--- src/rtl/arbiter_requester.sv ---
// Requester-side front end for a round-robin arbiter: per-client pending counts,
// request vector, grant consumption, issue quota, grant statistics and done flag.

module arbiter_requester_client #(
    parameter int PENDING_WIDTH = 2,
    parameter int QUOTA         = 64,
    parameter int COUNT_WIDTH   = 16
) (
    input  logic                   i_clk,
    input  logic                   i_rst,
    input  logic                   i_push,
    input  logic                   i_grant_hit,
    output logic                   o_request,
    output logic                   o_push_ready,
    output logic                   o_granted,
    output logic                   o_client_done,
    output logic [COUNT_WIDTH-1:0] o_grant_count
);
    localparam logic [PENDING_WIDTH-1:0] PEND_MAX = '1;
    localparam logic [COUNT_WIDTH-1:0]   QUOTA_C  = COUNT_WIDTH'(QUOTA);

    logic [PENDING_WIDTH-1:0] pend;
    logic [COUNT_WIDTH-1:0]   issued;
    logic [COUNT_WIDTH-1:0]   gcnt;
    logic                     push_acc;
    logic                     grant_acc;

    // Request and ready are pure decodes of registered state.
    assign o_request     = (pend != '0);
    assign o_push_ready  = (pend != PEND_MAX) && (issued < QUOTA_C);
    assign push_acc      = i_push && o_push_ready;
    assign grant_acc     = o_request && i_grant_hit;
    assign o_client_done = (issued == QUOTA_C) && (pend == '0);
    assign o_grant_count = gcnt;

    always_ff @(posedge i_clk) begin
        if (i_rst) begin
            pend      <= '0;
            issued    <= '0;
            gcnt      <= '0;
            o_granted <= 1'b0;
        end else begin
            // Push and grant in the same cycle cancel out.
            if (push_acc && !grant_acc)
                pend <= pend + PENDING_WIDTH'(1);
            else if (grant_acc && !push_acc)
                pend <= pend - PENDING_WIDTH'(1);
            if (push_acc && (issued != '1))
                issued <= issued + COUNT_WIDTH'(1);
            if (grant_acc && (gcnt != '1))
                gcnt <= gcnt + COUNT_WIDTH'(1);
            o_granted <= grant_acc;
        end
    end
endmodule

module arbiter_requester #(
    parameter int REQUEST_WIDTH = 8,
    parameter int PENDING_WIDTH = 2,
    parameter int QUOTA         = 64,
    parameter int COUNT_WIDTH   = 16,
    parameter int GRANT_WIDTH   = (REQUEST_WIDTH > 1) ? $clog2(REQUEST_WIDTH) : 1
) (
    input  logic                               i_clk,
    input  logic                               i_rst,
    input  logic [REQUEST_WIDTH-1:0]           i_push,
    output logic [REQUEST_WIDTH-1:0]           o_push_ready,
    output logic [REQUEST_WIDTH-1:0]           o_request,
    input  logic [GRANT_WIDTH-1:0]             i_grant,
    output logic [REQUEST_WIDTH-1:0]           o_granted,
    output logic [REQUEST_WIDTH*COUNT_WIDTH-1:0] o_grant_count,
    output logic [COUNT_WIDTH-1:0]             o_busy_cycles,
    output logic                               o_done
);
    logic [REQUEST_WIDTH-1:0]                  grant_hit;
    logic [REQUEST_WIDTH-1:0]                  client_done;
    logic [REQUEST_WIDTH-1:0][COUNT_WIDTH-1:0] gcnt;

    // Out-of-range grant indices simply match no client.
    for (genvar i = 0; i < REQUEST_WIDTH; i++) begin : g_client
        assign grant_hit[i] = (i_grant == GRANT_WIDTH'(i));
        assign o_grant_count[i*COUNT_WIDTH +: COUNT_WIDTH] = gcnt[i];

        arbiter_requester_client #(
            .PENDING_WIDTH (PENDING_WIDTH),
            .QUOTA         (QUOTA),
            .COUNT_WIDTH   (COUNT_WIDTH)
        ) u_client (
            .i_clk         (i_clk),
            .i_rst         (i_rst),
            .i_push        (i_push[i]),
            .i_grant_hit   (grant_hit[i]),
            .o_request     (o_request[i]),
            .o_push_ready  (o_push_ready[i]),
            .o_granted     (o_granted[i]),
            .o_client_done (client_done[i]),
            .o_grant_count (gcnt[i])
        );
    end

    always_ff @(posedge i_clk) begin
        if (i_rst) begin
            o_busy_cycles <= '0;
            o_done        <= 1'b0;
        end else begin
            if ((o_request != '0) && (o_busy_cycles != '1))
                o_busy_cycles <= o_busy_cycles + COUNT_WIDTH'(1);
            // Sticky until reset: once all quotas drain the run is over.
            if (&client_done)
                o_done <= 1'b1;
        end
    end
endmodule

--- config.mk ---
export PLATFORM = ihp-sg13g2
export DESIGN_NAME = arbiter_requester
export DESIGN_NICKNAME = d
export VERILOG_FILES = /design/src/rtl/arbiter_requester.sv
export SDC_FILE = /design/constraint.sdc
export NUM_CORES = 1
export LEC_CHECK = 0
export BUFFER_PORTS_ARGS = -buffer_cell sg13g2_buf_2
export CORE_MARGIN = 20
export CORE_UTILIZATION = 40
export CTS_CLUSTER_SIZE = 7
export DETAILED_ROUTE_END_ITERATION = 10
export PLACE_DENSITY = 0.7
export SYNTH_ARGS = -nofsm -noshare
export SYNTH_HDL_FRONTEND = slang
export SYNTH_SLANG_ARGS = --single-unit
--- constraint.sdc ---
create_clock -name i_clk -period 1.3 [get_ports i_clk]
set_input_delay 0.26 -clock i_clk [delete_from_list [all_inputs] [get_ports i_clk]]
set_output_delay 0.26 -clock i_clk [all_outputs]
set_load 0.005 [all_outputs]
# Word level (Yosys, flattened, before mapping)
# Cells that the tools add are included.
dict set report totals {
  reg_bits 297
  inputBits 13
  elab_cells 239
}
dict set report classes {
  n_addsub 33
  order_cmp 8
  eq_ne 40
  n_mux 16
  reduce_logical 108
}
# cell n
set op_table {}
lappend op_table {{16-bit by 1-bit adder with 16-bit output, second input constant} 17}
lappend op_table {{16-bit != test, second input constant} 17}
lappend op_table {{16-bit by 7-bit equality test with 1-bit output, second input constant} 8}
lappend op_table {{16-bit by 7-bit less-than comparator with 1-bit output, second input constant} 8}
lappend op_table {{1-bit logical AND} 65}
lappend op_table {{2-bit 2-to-1 mux} 16}
lappend op_table {{2-bit nonzero test} 16}
lappend op_table {{2-bit by 1-bit adder with 2-bit output, second input constant} 8}
lappend op_table {{1-bit zero test} 16}
lappend op_table {{2-bit zero test} 8}
lappend op_table {{2-bit != test, second input constant} 8}
lappend op_table {{2-bit by 1-bit subtractor with 2-bit output, second input constant} 8}
lappend op_table {{3-bit equality test, second input constant} 4}
lappend op_table {{8-bit AND reduction} 1}
lappend op_table {{8-bit nonzero test} 1}
lappend op_table {{3-bit by 2-bit equality test with 1-bit output, second input constant} 2}
lappend op_table {{3-bit by 1-bit equality test with 1-bit output, second input constant} 1}
lappend op_table {{3-bit zero test} 1}

# Depth between registers and ports, before layout
# Gate-level depths: netlist (run 1).
dict set report logic_depth {
  ltp_word 7
  ltp_mapped 8
  mapped_depth_nobuf 6
}

# Modules after synthesis
# A second synthesis (run 1) with hierarchy kept.
dict set report unflattened {
  cells_unflattened 1626
  hier_area_um2 27348.5
}
# mod instances cells_each area_each_um2
set by_module_without_submodules {}
lappend by_module_without_submodules {arbiter_requester_client 8 189 3197.0}
lappend by_module_without_submodules {arbiter_requester 1 114 1772.7}

# Worst setup path before layout (run 1)
# No wires, ideal clock.
dict set report synth_path {
  path_type {input port to flip-flop}
  from {in i_grant[1]}
  to {reg g_client[5].u_client.gcnt[14]}
  arrival_ps 1158
  path_slack_ps 23
  path_stages 8
  n_path_buf 3
  cell_sequence {buf_16 -> nand3b_1 -> buf_1 -> or4_1 -> buf_4 -> nor3_2 -> a21o_1 -> and3_1}
}
dict set report synth_between {
  elab_chain_len 3
}
# element line_no
set synth_lines {}
lappend synth_lines {{from (decl)} 69} ;# input logic [GRANT_WIDTH-1:0] i_grant,
lappend synth_lines {{3-bit equality test} 81} ;# assign grant_hit[i] = (i_grant == GRANT_WIDTH'(i));
lappend synth_lines {{1-bit logical AND} 32} ;# assign grant_acc = o_request && i_grant_hit;
lappend synth_lines {{1-bit logical AND} 50} ;# if (grant_acc && (gcnt != '1))
lappend synth_lines {{to (signal assigned)} 51} ;# gcnt <= gcnt + COUNT_WIDTH'(1);
lappend synth_lines {{to (decl)} 24} ;# logic [COUNT_WIDTH-1:0] gcnt;
# Every way passes these cells.
# A chain may end at the register's enable or synchronous reset.

# Worst setup path in the final report (run 1)
dict set report layout_path {
  from {reg g_client[6].u_client.pend[0]}
  to {reg o_busy_cycles[9]}
}
dict set report layout_between {
  elab_chain_len 3
}
# element line_no
set layout_lines {}
lappend layout_lines {{from (decl)} 22} ;# logic [PENDING_WIDTH-1:0] pend;
lappend layout_lines {{from (signal assigned)} 45} ;# pend <= pend + PENDING_WIDTH'(1);
lappend layout_lines {{from (signal assigned)} 47} ;# pend <= pend - PENDING_WIDTH'(1);
lappend layout_lines {{2-bit nonzero test} 29} ;# assign o_request = (pend != '0);
lappend layout_lines {{8-bit nonzero test} 106} ;# if ((o_request != '0) && (o_busy_cycles != '1))
lappend layout_lines {{1-bit logical AND} 106}
lappend layout_lines {{to (signal assigned)} 107} ;# o_busy_cycles <= o_busy_cycles + COUNT_WIDTH'(1);
lappend layout_lines {{to (decl)} 72} ;# output logic [COUNT_WIDTH-1:0] o_busy_cycles,
# Every way passes these cells.

==> impl_metrics.toml, run 1 <==
[setup_path]
endpoint = "o_busy_cycles[9]"
worstPathRequired_ns = 1.50
critical_path_arrival_ns = 1.56
r2r-end = "o_busy_cycles[9]"
r2r_start = "g_client[6].u_client.pend[0]"
crit_path_top_delay_cell = "nor4_2"
cp_cell_sequence = "buf_2, nor4_2, buf_2, and4_2, buf_8, buf_16, nor4_2, nand3_1, mux2_1"
r2r.worst_path.cells = 9
crit_fanout = 6
start_kind = "register"
cp-end-kind = "register"
reg2reg_setup_slack_ns = -0.06
startpoint = "g_client[6].u_client.pend[0]"
slowest_delay_ns = 0.22
crit_type = "register to register"

[route]
wl_mm = 53.49
wl_metal4_mm = 1.357
postRouteAntennaNets = 0
drtPass1Iterations = 5
route.metal3.wl_mm = 22.49
via_per_inst = 5.445
drt-initial-drc-count = 570
wl_per_cell_um = 23.77
dr_total_vias = 12252
wl_metal2_mm = 29.64
top_layer = "Metal4"
drc_errors = 0

[place]
gp_congestion = 0.5213
placedCellCount = 2123
placed_cell_area_um2 = 31290
port-buffer-count = 181
dp_hpwl_mm = 40.75
dp_slack_ns = -0.1729

[cells_and_area]
multi_input_area_um2 = 10900
seq_area_um2 = 14590
fin_nets = 2259
fin_cells = 2250
synthToLayoutAreaGrowth_pct = 33.35
drive_gt1_share_pct = 20.09
num_antenna_cells = 0
design_area_um2 = 35270
n_fill_cell = 3473

[synth]
synth_area_um2 = 26450
synth_flop_cell = "dfrbpq_1"
syn_inst = 1515
synth_seq_cells = 297
seq_area_frac_synth_pct = 55.01
yosysUniqueCellTypes = 38
avgSynthCellArea_um2 = 17.46
ys_warn_count = 1

[floorplan]
core_um2 = 65040
chipWidth_um = 297.1
rows = 67
nWellTaps = 0
start_util_pct = 40.67
ios = 182
die_area_um2 = 88290
die_h_um = 297.1

[power_and_ir_drop]
p_leak_uw = 2.087
finalPower_uw = 22530
p_per_area_nw_per_um2 = 638.7
vdd_ir_drop_max_uv = 11480

[sta]
fin_skew_ns = 0.01134
rsz0062_at_grt = "yes"
setup_ws_ns = -0.06039
drv_fanout = 0
tightest_slew_ns = 0.2637
fmaxAchievable_mhz = 735.1
period_needed_ns = 1.360
finalMaxSlewViolations = 0
finalCritPeriodShare_pct = 104.6
hold_viol = 0
fin_setup_tns_ns = -0.2704
relSlewSlack_pct = 89.48
setup_viol = 8

[clock_tree]
cts.sinks = 297
clkTransAtPathRegs_ns = 0.03
cts_buffer_depth = 3
numCtsBuffers = 52
clk_latency_ns = 0.33
ctsRootBufferMaster = "buf_8"
cts_htree_levels = 3
cts_tree = "done"

[global_route]
grt_pass1_vias = 12259
grt_overflow = 0
antenna_found_initial = 0
grt_pass1_wl_mm = 82.04
grt_max_degree = 9
grt_usage_pct = 7.653

[status]
outcome = "finished with violations"
failed_checks = "negative setup slack"

[flow_run]
maxCapViolations = 0

[min_path]
hp-start = "i_push[2]"
hold_path.class = "input port to register"
-- state kept, by name, indices dropped and copies added, names as in the netlist --
| name | count |
|---|---|
| g_client.u_client.issued | 128 |
| g_client.u_client.o_grant_count | 128 |
| g_client.u_client.pend | 16 |
| o_busy_cycles | 16 |
| g_client.u_client.o_granted | 8 |
| o_done | 1 |
-- worst min path at each step --
stage                                                 end  slack [ns]  cells after the start
after floorplan           g_client[0].u_client.issued[14]        0.26                      1
after global placement    g_client[7].u_client.issued[10]        0.26                      1
after detailed placement   g_client[2].u_client.issued[9]        0.27                      1
after CTS                  g_client[4].u_client.issued[2]        0.17                      4
after global routing         g_client[5].u_client.pend[1]        0.19                      3
final                      g_client[2].u_client.issued[1]        0.21                      4
-- layout by cell type, fill, tap and decap left out, types with 16 or more instances in the layout --
cell / n
xor2_1: 36
and4_1: 16
or3_1: 17
o21ai_1: 34
nor4_2: 37
nor2b_1: 104
dfrbpq_1: 276
nor3_1: 58
nand3_1: 81
inv_1: 70
mux2_1: 24
nor3_2: 22
buf_16: 49
nor4_1: 33
buf_1: 228
nor2_1: 177
and2_1: 25
nand4_1: 64
nand2_1: 49
buf_8: 44
a21oi_1: 72
buf_2: 227
and3_1: 19
dfrbpq_2: 21
xnor2_1: 77
tiehi: 297
-- final cells by class --
class	instances	area share (%)
multi-input combinational	1016	30.90
timing repair buffer	504	13.54
inverter	78	1.286
clock buffer	57	6.775
tie	297	6.112
clock inverter	1	0.03087
sequential	297	41.36
-- cell usage after synthesis (36+ instances only) --
| master | n | area (µm²) |
|---|---|---|
| nor3_1 | 72 | 653.2 |
| nand3_1 | 81 | 734.8 |
| a21oi_1 | 82 | 743.9 |
| dfrbpq_1 | 297 | 14550 |
| nand2_1 | 50 | 362.9 |
| inv_1 | 74 | 402.8 |
| xnor2_1 | 77 | 1118 |
| nor2_1 | 183 | 1328 |
| xor2_1 | 36 | 522.5 |
| nor4_1 | 63 | 685.8 |
| buf_1 | 93 | 675.0 |
| nor2b_1 | 105 | 952.6 |
| nand4_1 | 64 | 696.7 |
-- critical path, delay by kind of cell, from the launching register on --
kind,cells,cell delay (ns)
flops,1,0.20
mux,1,0.15
simple gates,4,0.54
buf+inv,4,0.36
-- power by group --
part | total [µW] | internal [µW] | switching, µW
registers | 12700 | 12600 | 88.0
clock network | 8670 | 5840 | 2830
logic | 1190 | 541 | 647
total | 22500 | 19000 | 3560
-- cells by family (layout without fill, tap and decap cells) --
logic type	count (synthesis)	after routing	share of synthesized area (%)
AND/OR/NAND/NOR	746	746	26.56
other	1	297	0.02744
flip-flops	297	297	55.01
XOR/XNOR	113	113	6.202
multiplexers	24	24	1.646
AO/OA/AOI/OAI	133	133	4.829
buffers and inverters	201	640	5.728
-- stage by stage --
stage                     util [%]  hold WS (ns)
after global placement       48.10        0.2642
after floorplan                  -        0.2565
after global routing         54.23        0.1874
final                        54.23        0.2124
after detailed placement     48.11        0.2670
after CTS                    53.23        0.1723
-- repair_timing --
item,4_1_cts,5_1_grt
setup endpoints to repair,44,109
hold buffers,0,0
setup buffers,58,30
pin swaps,29,73
gates resized for setup,82,77
-- per-layer routing --
layer / GRT usage [%] / vias up
Metal1: - / 6567
Metal2: 19.67 / 5469
Metal3: 11.75 / 216
Metal4: 0.02899 / 0
Metal5: 0 / -
Note: power is estimated with default switching activity, not from simulation.
==> run 2, diff against run 1 <==
--- a/config.mk
+++ b/config.mk
@@ -5,8 +5,8 @@
 export SDC_FILE = /design/constraint.sdc
 export NUM_CORES = 1
 export LEC_CHECK = 0
+export ABC_AREA = 1
 export BUFFER_PORTS_ARGS = -buffer_cell sg13g2_buf_2
-export CORE_MARGIN = 20
 export CORE_UTILIZATION = 40
 export CTS_CLUSTER_SIZE = 7
 export DETAILED_ROUTE_END_ITERATION = 10
==> impl_metrics.toml, run 2 <==
[sta]
setup_viol = 186
rsz0062_at_grt = "yes"
setup_ws_ns = -0.3694
fin_skew_ns = 0.01089
fmaxAchievable_mhz = 599.0
finalCritPeriodShare_pct = 128.4
tightest_slew_ns = 0.2216
finalMaxSlewViolations = 0
hold_viol = 0
relSlewSlack_pct = 91.16
drv_fanout = 0
period_needed_ns = 1.669

[route]
dr_total_vias = 14292
wl_mm = 61.02
drc_errors = 0
drt-initial-drc-count = 775
wl_per_cell_um = 21.21
postRouteAntennaNets = 0
drtPass1Iterations = 4
via_per_inst = 4.968

[synth]
syn_inst = 1732
synth_top_area_share_pct = 55.06
avgSynthCellArea_um2 = 15.26
post_synth_main_area_contributors = "dfrbpq_1 55%, nor2_1 8.3%, nand2_1 6.1%, inv_1 4.8%, nand3_1 4.4%"
yosysUniqueCellTypes = 34
ys_warn_count = 1
synth_area_um2 = 26420
synth_seq_cells = 297
yosysMostFrequentCell = "nor2_1"
ys_top_cells_by_count = "303 x nor2_1, 297 x dfrbpq_1, 233 x inv_1"
yosys.area.top_type = "dfrbpq_1"
seq_area_frac_synth_pct = 55.06
synth_flop_cell = "dfrbpq_1"

[setup_path]
r2r.worst_path.cells = 13
crit_top_cell = "nor3_2"
cp-end-kind = "register"
crit_path_top_delay_cell = "dfrbpq_2"
reg2reg_setup_slack_ns = -0.37
worstPathRequired_ns = 1.50
critical_path_arrival_ns = 1.87
crit_type = "register to register"
r2r_start = "g_client[4].u_client.o_grant_count[0]"
r2r-end = "g_client[4].u_client.o_grant_count[2]"
start_kind = "register"
slowest_delay_ns = 0.19
crit_fanout = 6
cp_cell_sequence = "nand2_2, nor3_2, nand4_1, buf_1, nor3_2, nand4_1, nor3_2, nand3_1, buf_2, nand2_2, inv_2, nor2_2, nor2_2"

[floorplan]
start_util_pct = 40.71
core_um2 = 64920
ios = 182
rows = 67
die_area_um2 = 85280
die_h_um = 292.0
chipWidth_um = 292.0
nWellTaps = 0

[place]
port-buffer-count = 181
placedCellCount = 2584
gp_congestion = 0.5190
placed_cell_area_um2 = 33480
dp_slack_ns = -0.3730
dp_hpwl_mm = 43.32

[global_route]
grt_pass1_vias = 14248
grt_max_degree = 9
grt_usage_pct = 8.848
grt_pass1_wl_mm = 92.11
grt_overflow = 0
antenna_found_initial = 0

[clock_tree]
cts_hold_buffers = 0
numCtsBuffers = 52
cts_tree = "done"
cts.sinks = 297
clk_latency_ns = 0.32
cts_buffer_depth = 3
clkTransAtPathRegs_ns = 0.03
cts_htree_levels = 3
ctsRootBufferMaster = "buf_8"

[cells_and_area]
fin_nets = 2862
n_fill_cell = 3316
drive_gt1_share_pct = 30.24
utilization_pct = 61.57
fin_cells = 2877
synthToLayoutAreaGrowth_pct = 51.26
final_common_cell = "buf_1"
num_antenna_cells = 0
design_area_um2 = 39970
final_cell_mix = "565 x buf_1, 297 x tiehi, 268 x dfrbpq_1"

[min_path]
hp-start = "i_rst"
hold_path.class = "input port to register"
hold_depth = 3
whs_endpoint = "g_client[0].u_client.o_grant_count[15]"

[status]
failed_checks = "negative setup slack"
outcome = "finished with violations"

[flow_run]
maxCapViolations = 0

[power_and_ir_drop]
vdd_ir_drop_max_uv = 27190
pwr-share-comb_pct = 5.5
p_switching_uw = 3772
p_clk_share_pct = 39.2
p_leak_uw = 1.830
seq_power_share_pct = 55.3
p_per_area_nw_per_um2 = 574.1
p_sw_share_pct = 16.44
finalPower_uw = 22950
internal-power_uw = 19170
==> run 2: per-stage QoR <==
stage,setup TNS (ns),hold slack [ns]
after floorplan,-26.57,0.2485
after global placement,-28.39,0.2583
after detailed placement,-37.07,0.2615
after CTS,-27.21,0.1820
after global routing,-56.07,0.1815
final,-34.85,0.2066
==> run 2: kinds of logic (layout without fill, tap and decap cells) <==
family | after synthesis | in the layout | synth area share, %
other | 1 | 297 | 0.02746
AND/OR/NAND/NOR | 917 | 917 | 29.06
buffers and inverters | 319 | 1168 | 7.649
XOR/XNOR | 54 | 54 | 2.966
AO/OA/AOI/OAI | 139 | 139 | 4.889
flip-flops | 297 | 297 | 55.06
multiplexers | 5 | 5 | 0.3433
==> run 2: worst max path at each step <==
stage | to | slack, ns | startpoint
global route | g_client[1].u_client.o_grant_count[2] | -0.46 | g_client[1].u_client.o_grant_count[1]
detailed placement | g_client[4].u_client.o_grant_count[7] | -0.37 | g_client[4].u_client.o_grant_count[0]
finish | g_client[4].u_client.o_grant_count[2] | -0.37 | g_client[4].u_client.o_grant_count[0]
global placement | g_client[6].u_client.o_grant_count[8] | -0.34 | g_client[6].u_client.o_grant_count[0]
floorplan | g_client[1].u_client.o_grant_count[12] | -0.33 | g_client[1].u_client.o_grant_count[1]
CTS | g_client[6].u_client.o_grant_count[7] | -0.29 | g_client[6].u_client.o_grant_count[0]
==> run 2: layout make-up <==
cell class,count,area (µm²),area share [%]
inverters,236,1515,3.790
repair buffers,850,7577,18.96
clock inverters,1,10.89,0.02724
multi-input cells,1115,11540,28.88
tie cells,297,2156,5.393
flip-flops and latches,297,14600,36.53
clock buffers,81,2564,6.414
==> run 2: metal layers <==
metal	global-route usage [%]	wire (µm)	vias up
Metal5	0	0	-
Metal4	0.3561	1843	0
Metal3	12.97	23890	267
Metal2	23.12	35290	6269
Metal1	-	-	7756
==> run 2: worst max-delay path, delay by kind of cell (launching register included) <==
kind                   cells  cell delay [ns]
AND/OR/NAND/NOR           10             1.07
buffers and inverters      3             0.30
flip-flops                 1             0.19
==> run 2: power by group through the flow <==
| stage | registers [µW] | logic (µW) | clock network (µW) |
|---|---|---|---|
| final | 12700 | 1270 | 9000 |
| after global routing | 12700 | 1400 | 9450 |
| after CTS | 12700 | 1110 | 9090 |
| after detailed placement | 12800 | 989 | 0 |
| after global placement | 12800 | 964 | 0 |
| after floorplan | 12800 | 546 | 0 |
==> run 2: repair_timing <==
action	CTS	global route
setup buffers	204	94
resized for setup	249	276
hold endpoints to repair	0	0
pin swaps	149	133
setup endpoints to repair	205	217
==> run 3, diff against run 2 <==
--- a/config.mk
+++ b/config.mk
@@ -11,6 +11,7 @@
 export CTS_CLUSTER_SIZE = 7
 export DETAILED_ROUTE_END_ITERATION = 10
 export PLACE_DENSITY = 0.7
+export REMOVE_ABC_BUFFERS = 1
 export SYNTH_ARGS = -nofsm -noshare
 export SYNTH_HDL_FRONTEND = slang
 export SYNTH_SLANG_ARGS = --single-unit
==> impl_metrics.toml, run 3 (synthesis results as in run 2) <==
[status]
outcome = "finished with violations"
failed_checks = "negative setup slack"

[sta]
rsz0062_at_grt = "yes"
setup_viol = 165
whs_ns = 0.1812
finalCritPeriodShare_pct = 125.8
hold_viol = 0
setup_ws_ns = -0.3352
fmaxAchievable_mhz = 611.6
fin_setup_tns_ns = -28.51
tightest_slew_ns = 0.3004
fin_skew_ns = 0.009145
period_needed_ns = 1.635
drv_fanout = 0
relSlewSlack_pct = 88.02
finalMaxSlewViolations = 0

[setup_path]
path_buf_inv = 2
r2r-end = "g_client[2].u_client.o_grant_count[4]"
reg2reg_setup_slack_ns = -0.34
r2r_start = "g_client[2].u_client.o_grant_count[1]"
startpoint = "g_client[2].u_client.o_grant_count[1]"
crit_path_top_delay_cell = "dfrbpq_2"
worstSetupPathDepth = 12
crit_top_cell = "nor3_2"
endpoint = "g_client[2].u_client.o_grant_count[4]"
worstPathRequired_ns = 1.50
cp_cell_sequence = "nand2_2, nor3_2, nand4_1, nor3_2, nand4_1, nor3_2, nand3_1, buf_8, buf_2, nand3_1, nand2_1, nor2_1"
slowest_delay_ns = 0.19
crit_family = "simple AND/OR/NAND/NOR gates"
r2r.worst_path.cells = 12
start_kind = "register"
cp-end-kind = "register"
crit_fanout = 8
critical_path_arrival_ns = 1.83
crit_type = "register to register"

[cells_and_area]
n_fill_cell = 3374
final_cell_mix = "424 x buf_1, 297 x tiehi, 277 x dfrbpq_1"
synthToLayoutAreaGrowth_pct = 47.29
final_common_cell = "buf_1"
drive_gt1_share_pct = 30.39
fin_nets = 2753
num_antenna_cells = 0

[flow_run]
maxCapViolations = 0

[clock_tree]
cts_htree_levels = 3
clk_latency_ns = 0.32
cts_tree = "done"
ctsRootBufferMaster = "buf_8"
numCtsBuffers = 52
cts.sinks = 297
clkTransAtPathRegs_ns = 0.03
cts_buffer_depth = 3

[floorplan]
ios = 182
rows = 67
chipWidth_um = 292.0
die_h_um = 292.0
core_um2 = 64920
nWellTaps = 0
die_area_um2 = 85280
start_util_pct = 40.71

[place]
dp_hpwl_mm = 42.58
dp_slack_ns = -0.3638
gp_congestion = 0.5020
port-buffer-count = 181

[route]
via_per_inst = 5.110
drtPass1Iterations = 5
wl_per_cell_um = 21.57
postRouteAntennaNets = 0
dr_total_vias = 14023
drc_errors = 0
wl_mm = 59.20
drt-initial-drc-count = 736

[power_and_ir_drop]
p_per_area_nw_per_um2 = 580.8
p_leak_uw = 1.886
p_clk_share_pct = 38.6
vdd_ir_drop_max_uv = 19170
p_switching_uw = 3662
p_sw_share_pct = 16.20
pwr-share-comb_pct = 5.3
internal-power_uw = 18940
seq_power_share_pct = 56.1

[global_route]
grt_max_degree = 9
grt-busiest-layer = "Metal2"
grt_pass1_vias = 13922
grtUsagemetal2_pct = 22.49
antenna_found_initial = 0
grt_use_metal3_pct = 12.69
grt_overflow = 0
grt_usage_pct = 8.573
grt_pass1_wl_mm = 89.16
groute.layer.metal4.usage_pct = 0.09529

[min_path]
hold_path.class = "input port to register"
==> run 3: changes by cell type in the layout (fill, tap and decap cells not counted), moves of 9 or more <==
| cell | change |
|---|---|
| buf_1 | -141 |
| nor2_1 | +21 |
| a21oi_2 | -12 |
| dfrbpq_1 | +9 |
| dfrbpq_2 | -9 |
| nor2_2 | -21 |
| a21oi_1 | +12 |
==> run 3: timing repair <==
| action | CTS | global route |
|---|---|---|
| endpoints found under the setup margin | 201 | 218 |
| gates resized for setup | 231 | 322 |
| hold endpoints to repair | 0 | 0 |
| hold buffers | 0 | 0 |
| setup buffers | 126 | 83 |
| pin swaps | 92 | 138 |
==> run 3: worst min path at each step <==
stage | start | end | slack [ns] | cells past startpoint
final | i_rst | g_client[1].u_client.issued[6] | 0.18 | 2
after global routing | i_rst | g_client[1].u_client.issued[6] | 0.15 | 2
after CTS | i_rst | g_client[1].u_client.issued[6] | 0.15 | 2
after detailed placement | g_client[4].u_client.issued[10] | g_client[4].u_client.issued[10] | 0.26 | 2
after global placement | g_client[6].u_client.issued[15] | g_client[6].u_client.issued[15] | 0.26 | 2
after floorplan | g_client[0].u_client.issued[11] | g_client[0].u_client.issued[11] | 0.25 | 2
==> run 3: per-layer routing <==
layer / wire [µm] / vias to the layer above / share of wire [%]
Metal5: 0 / - / 0
Metal2: 33810 / 6159 / 57
Metal1: - / 7540 / -
Metal3: 23190 / 324 / 39
Metal4: 2195 / 0 / 3.7
==> run 3: area by class of cell <==
type | instances | area (µm²) | area share, %
clock buffer | 57 | 2390 | 6.139
timing repair buffer | 741 | 6884 | 17.69
clock inverter | 1 | 10.89 | 0.02797
sequential | 297 | 14590 | 37.47
tie | 297 | 2156 | 5.538
inverter | 236 | 1511 | 3.883
multi-input combinational | 1115 | 11390 | 29.25
==> run 3: worst reg2reg max path: cells and delay by family, from the launching register on <==
family | cells | stage delay (ns)
flops | 1 | 0.19
simple gates | 10 | 1.10
buf+inv | 2 | 0.21
==> run 3: metrics by stage <==
| stage | area [µm²] | util, % | power, µW | cells |
|---|---|---|---|---|
| after floorplan | 27850 | - | 13230 | 1945 |
| after global routing | 38920 | 59.96 | 23230 | 2744 |
| final | 38920 | 59.96 | 22610 | 2744 |
| after CTS | 37090 | 57.14 | 22520 | 2694 |
| after detailed placement | 32900 | 50.68 | 13750 | 2529 |
| after global placement | 32900 | 50.68 | 13720 | 2529 |
==> run 3: power groups by stage <==
stage / clock, µW / combinational (µW) / sequential, µW
after floorplan: 0 / 469 / 12800
after global placement: 0 / 968 / 12800
after detailed placement: 0 / 993 / 12800
after CTS: 8810 / 1050 / 12700
after global routing: 9200 / 1340 / 12700
final: 8720 / 1210 / 12700
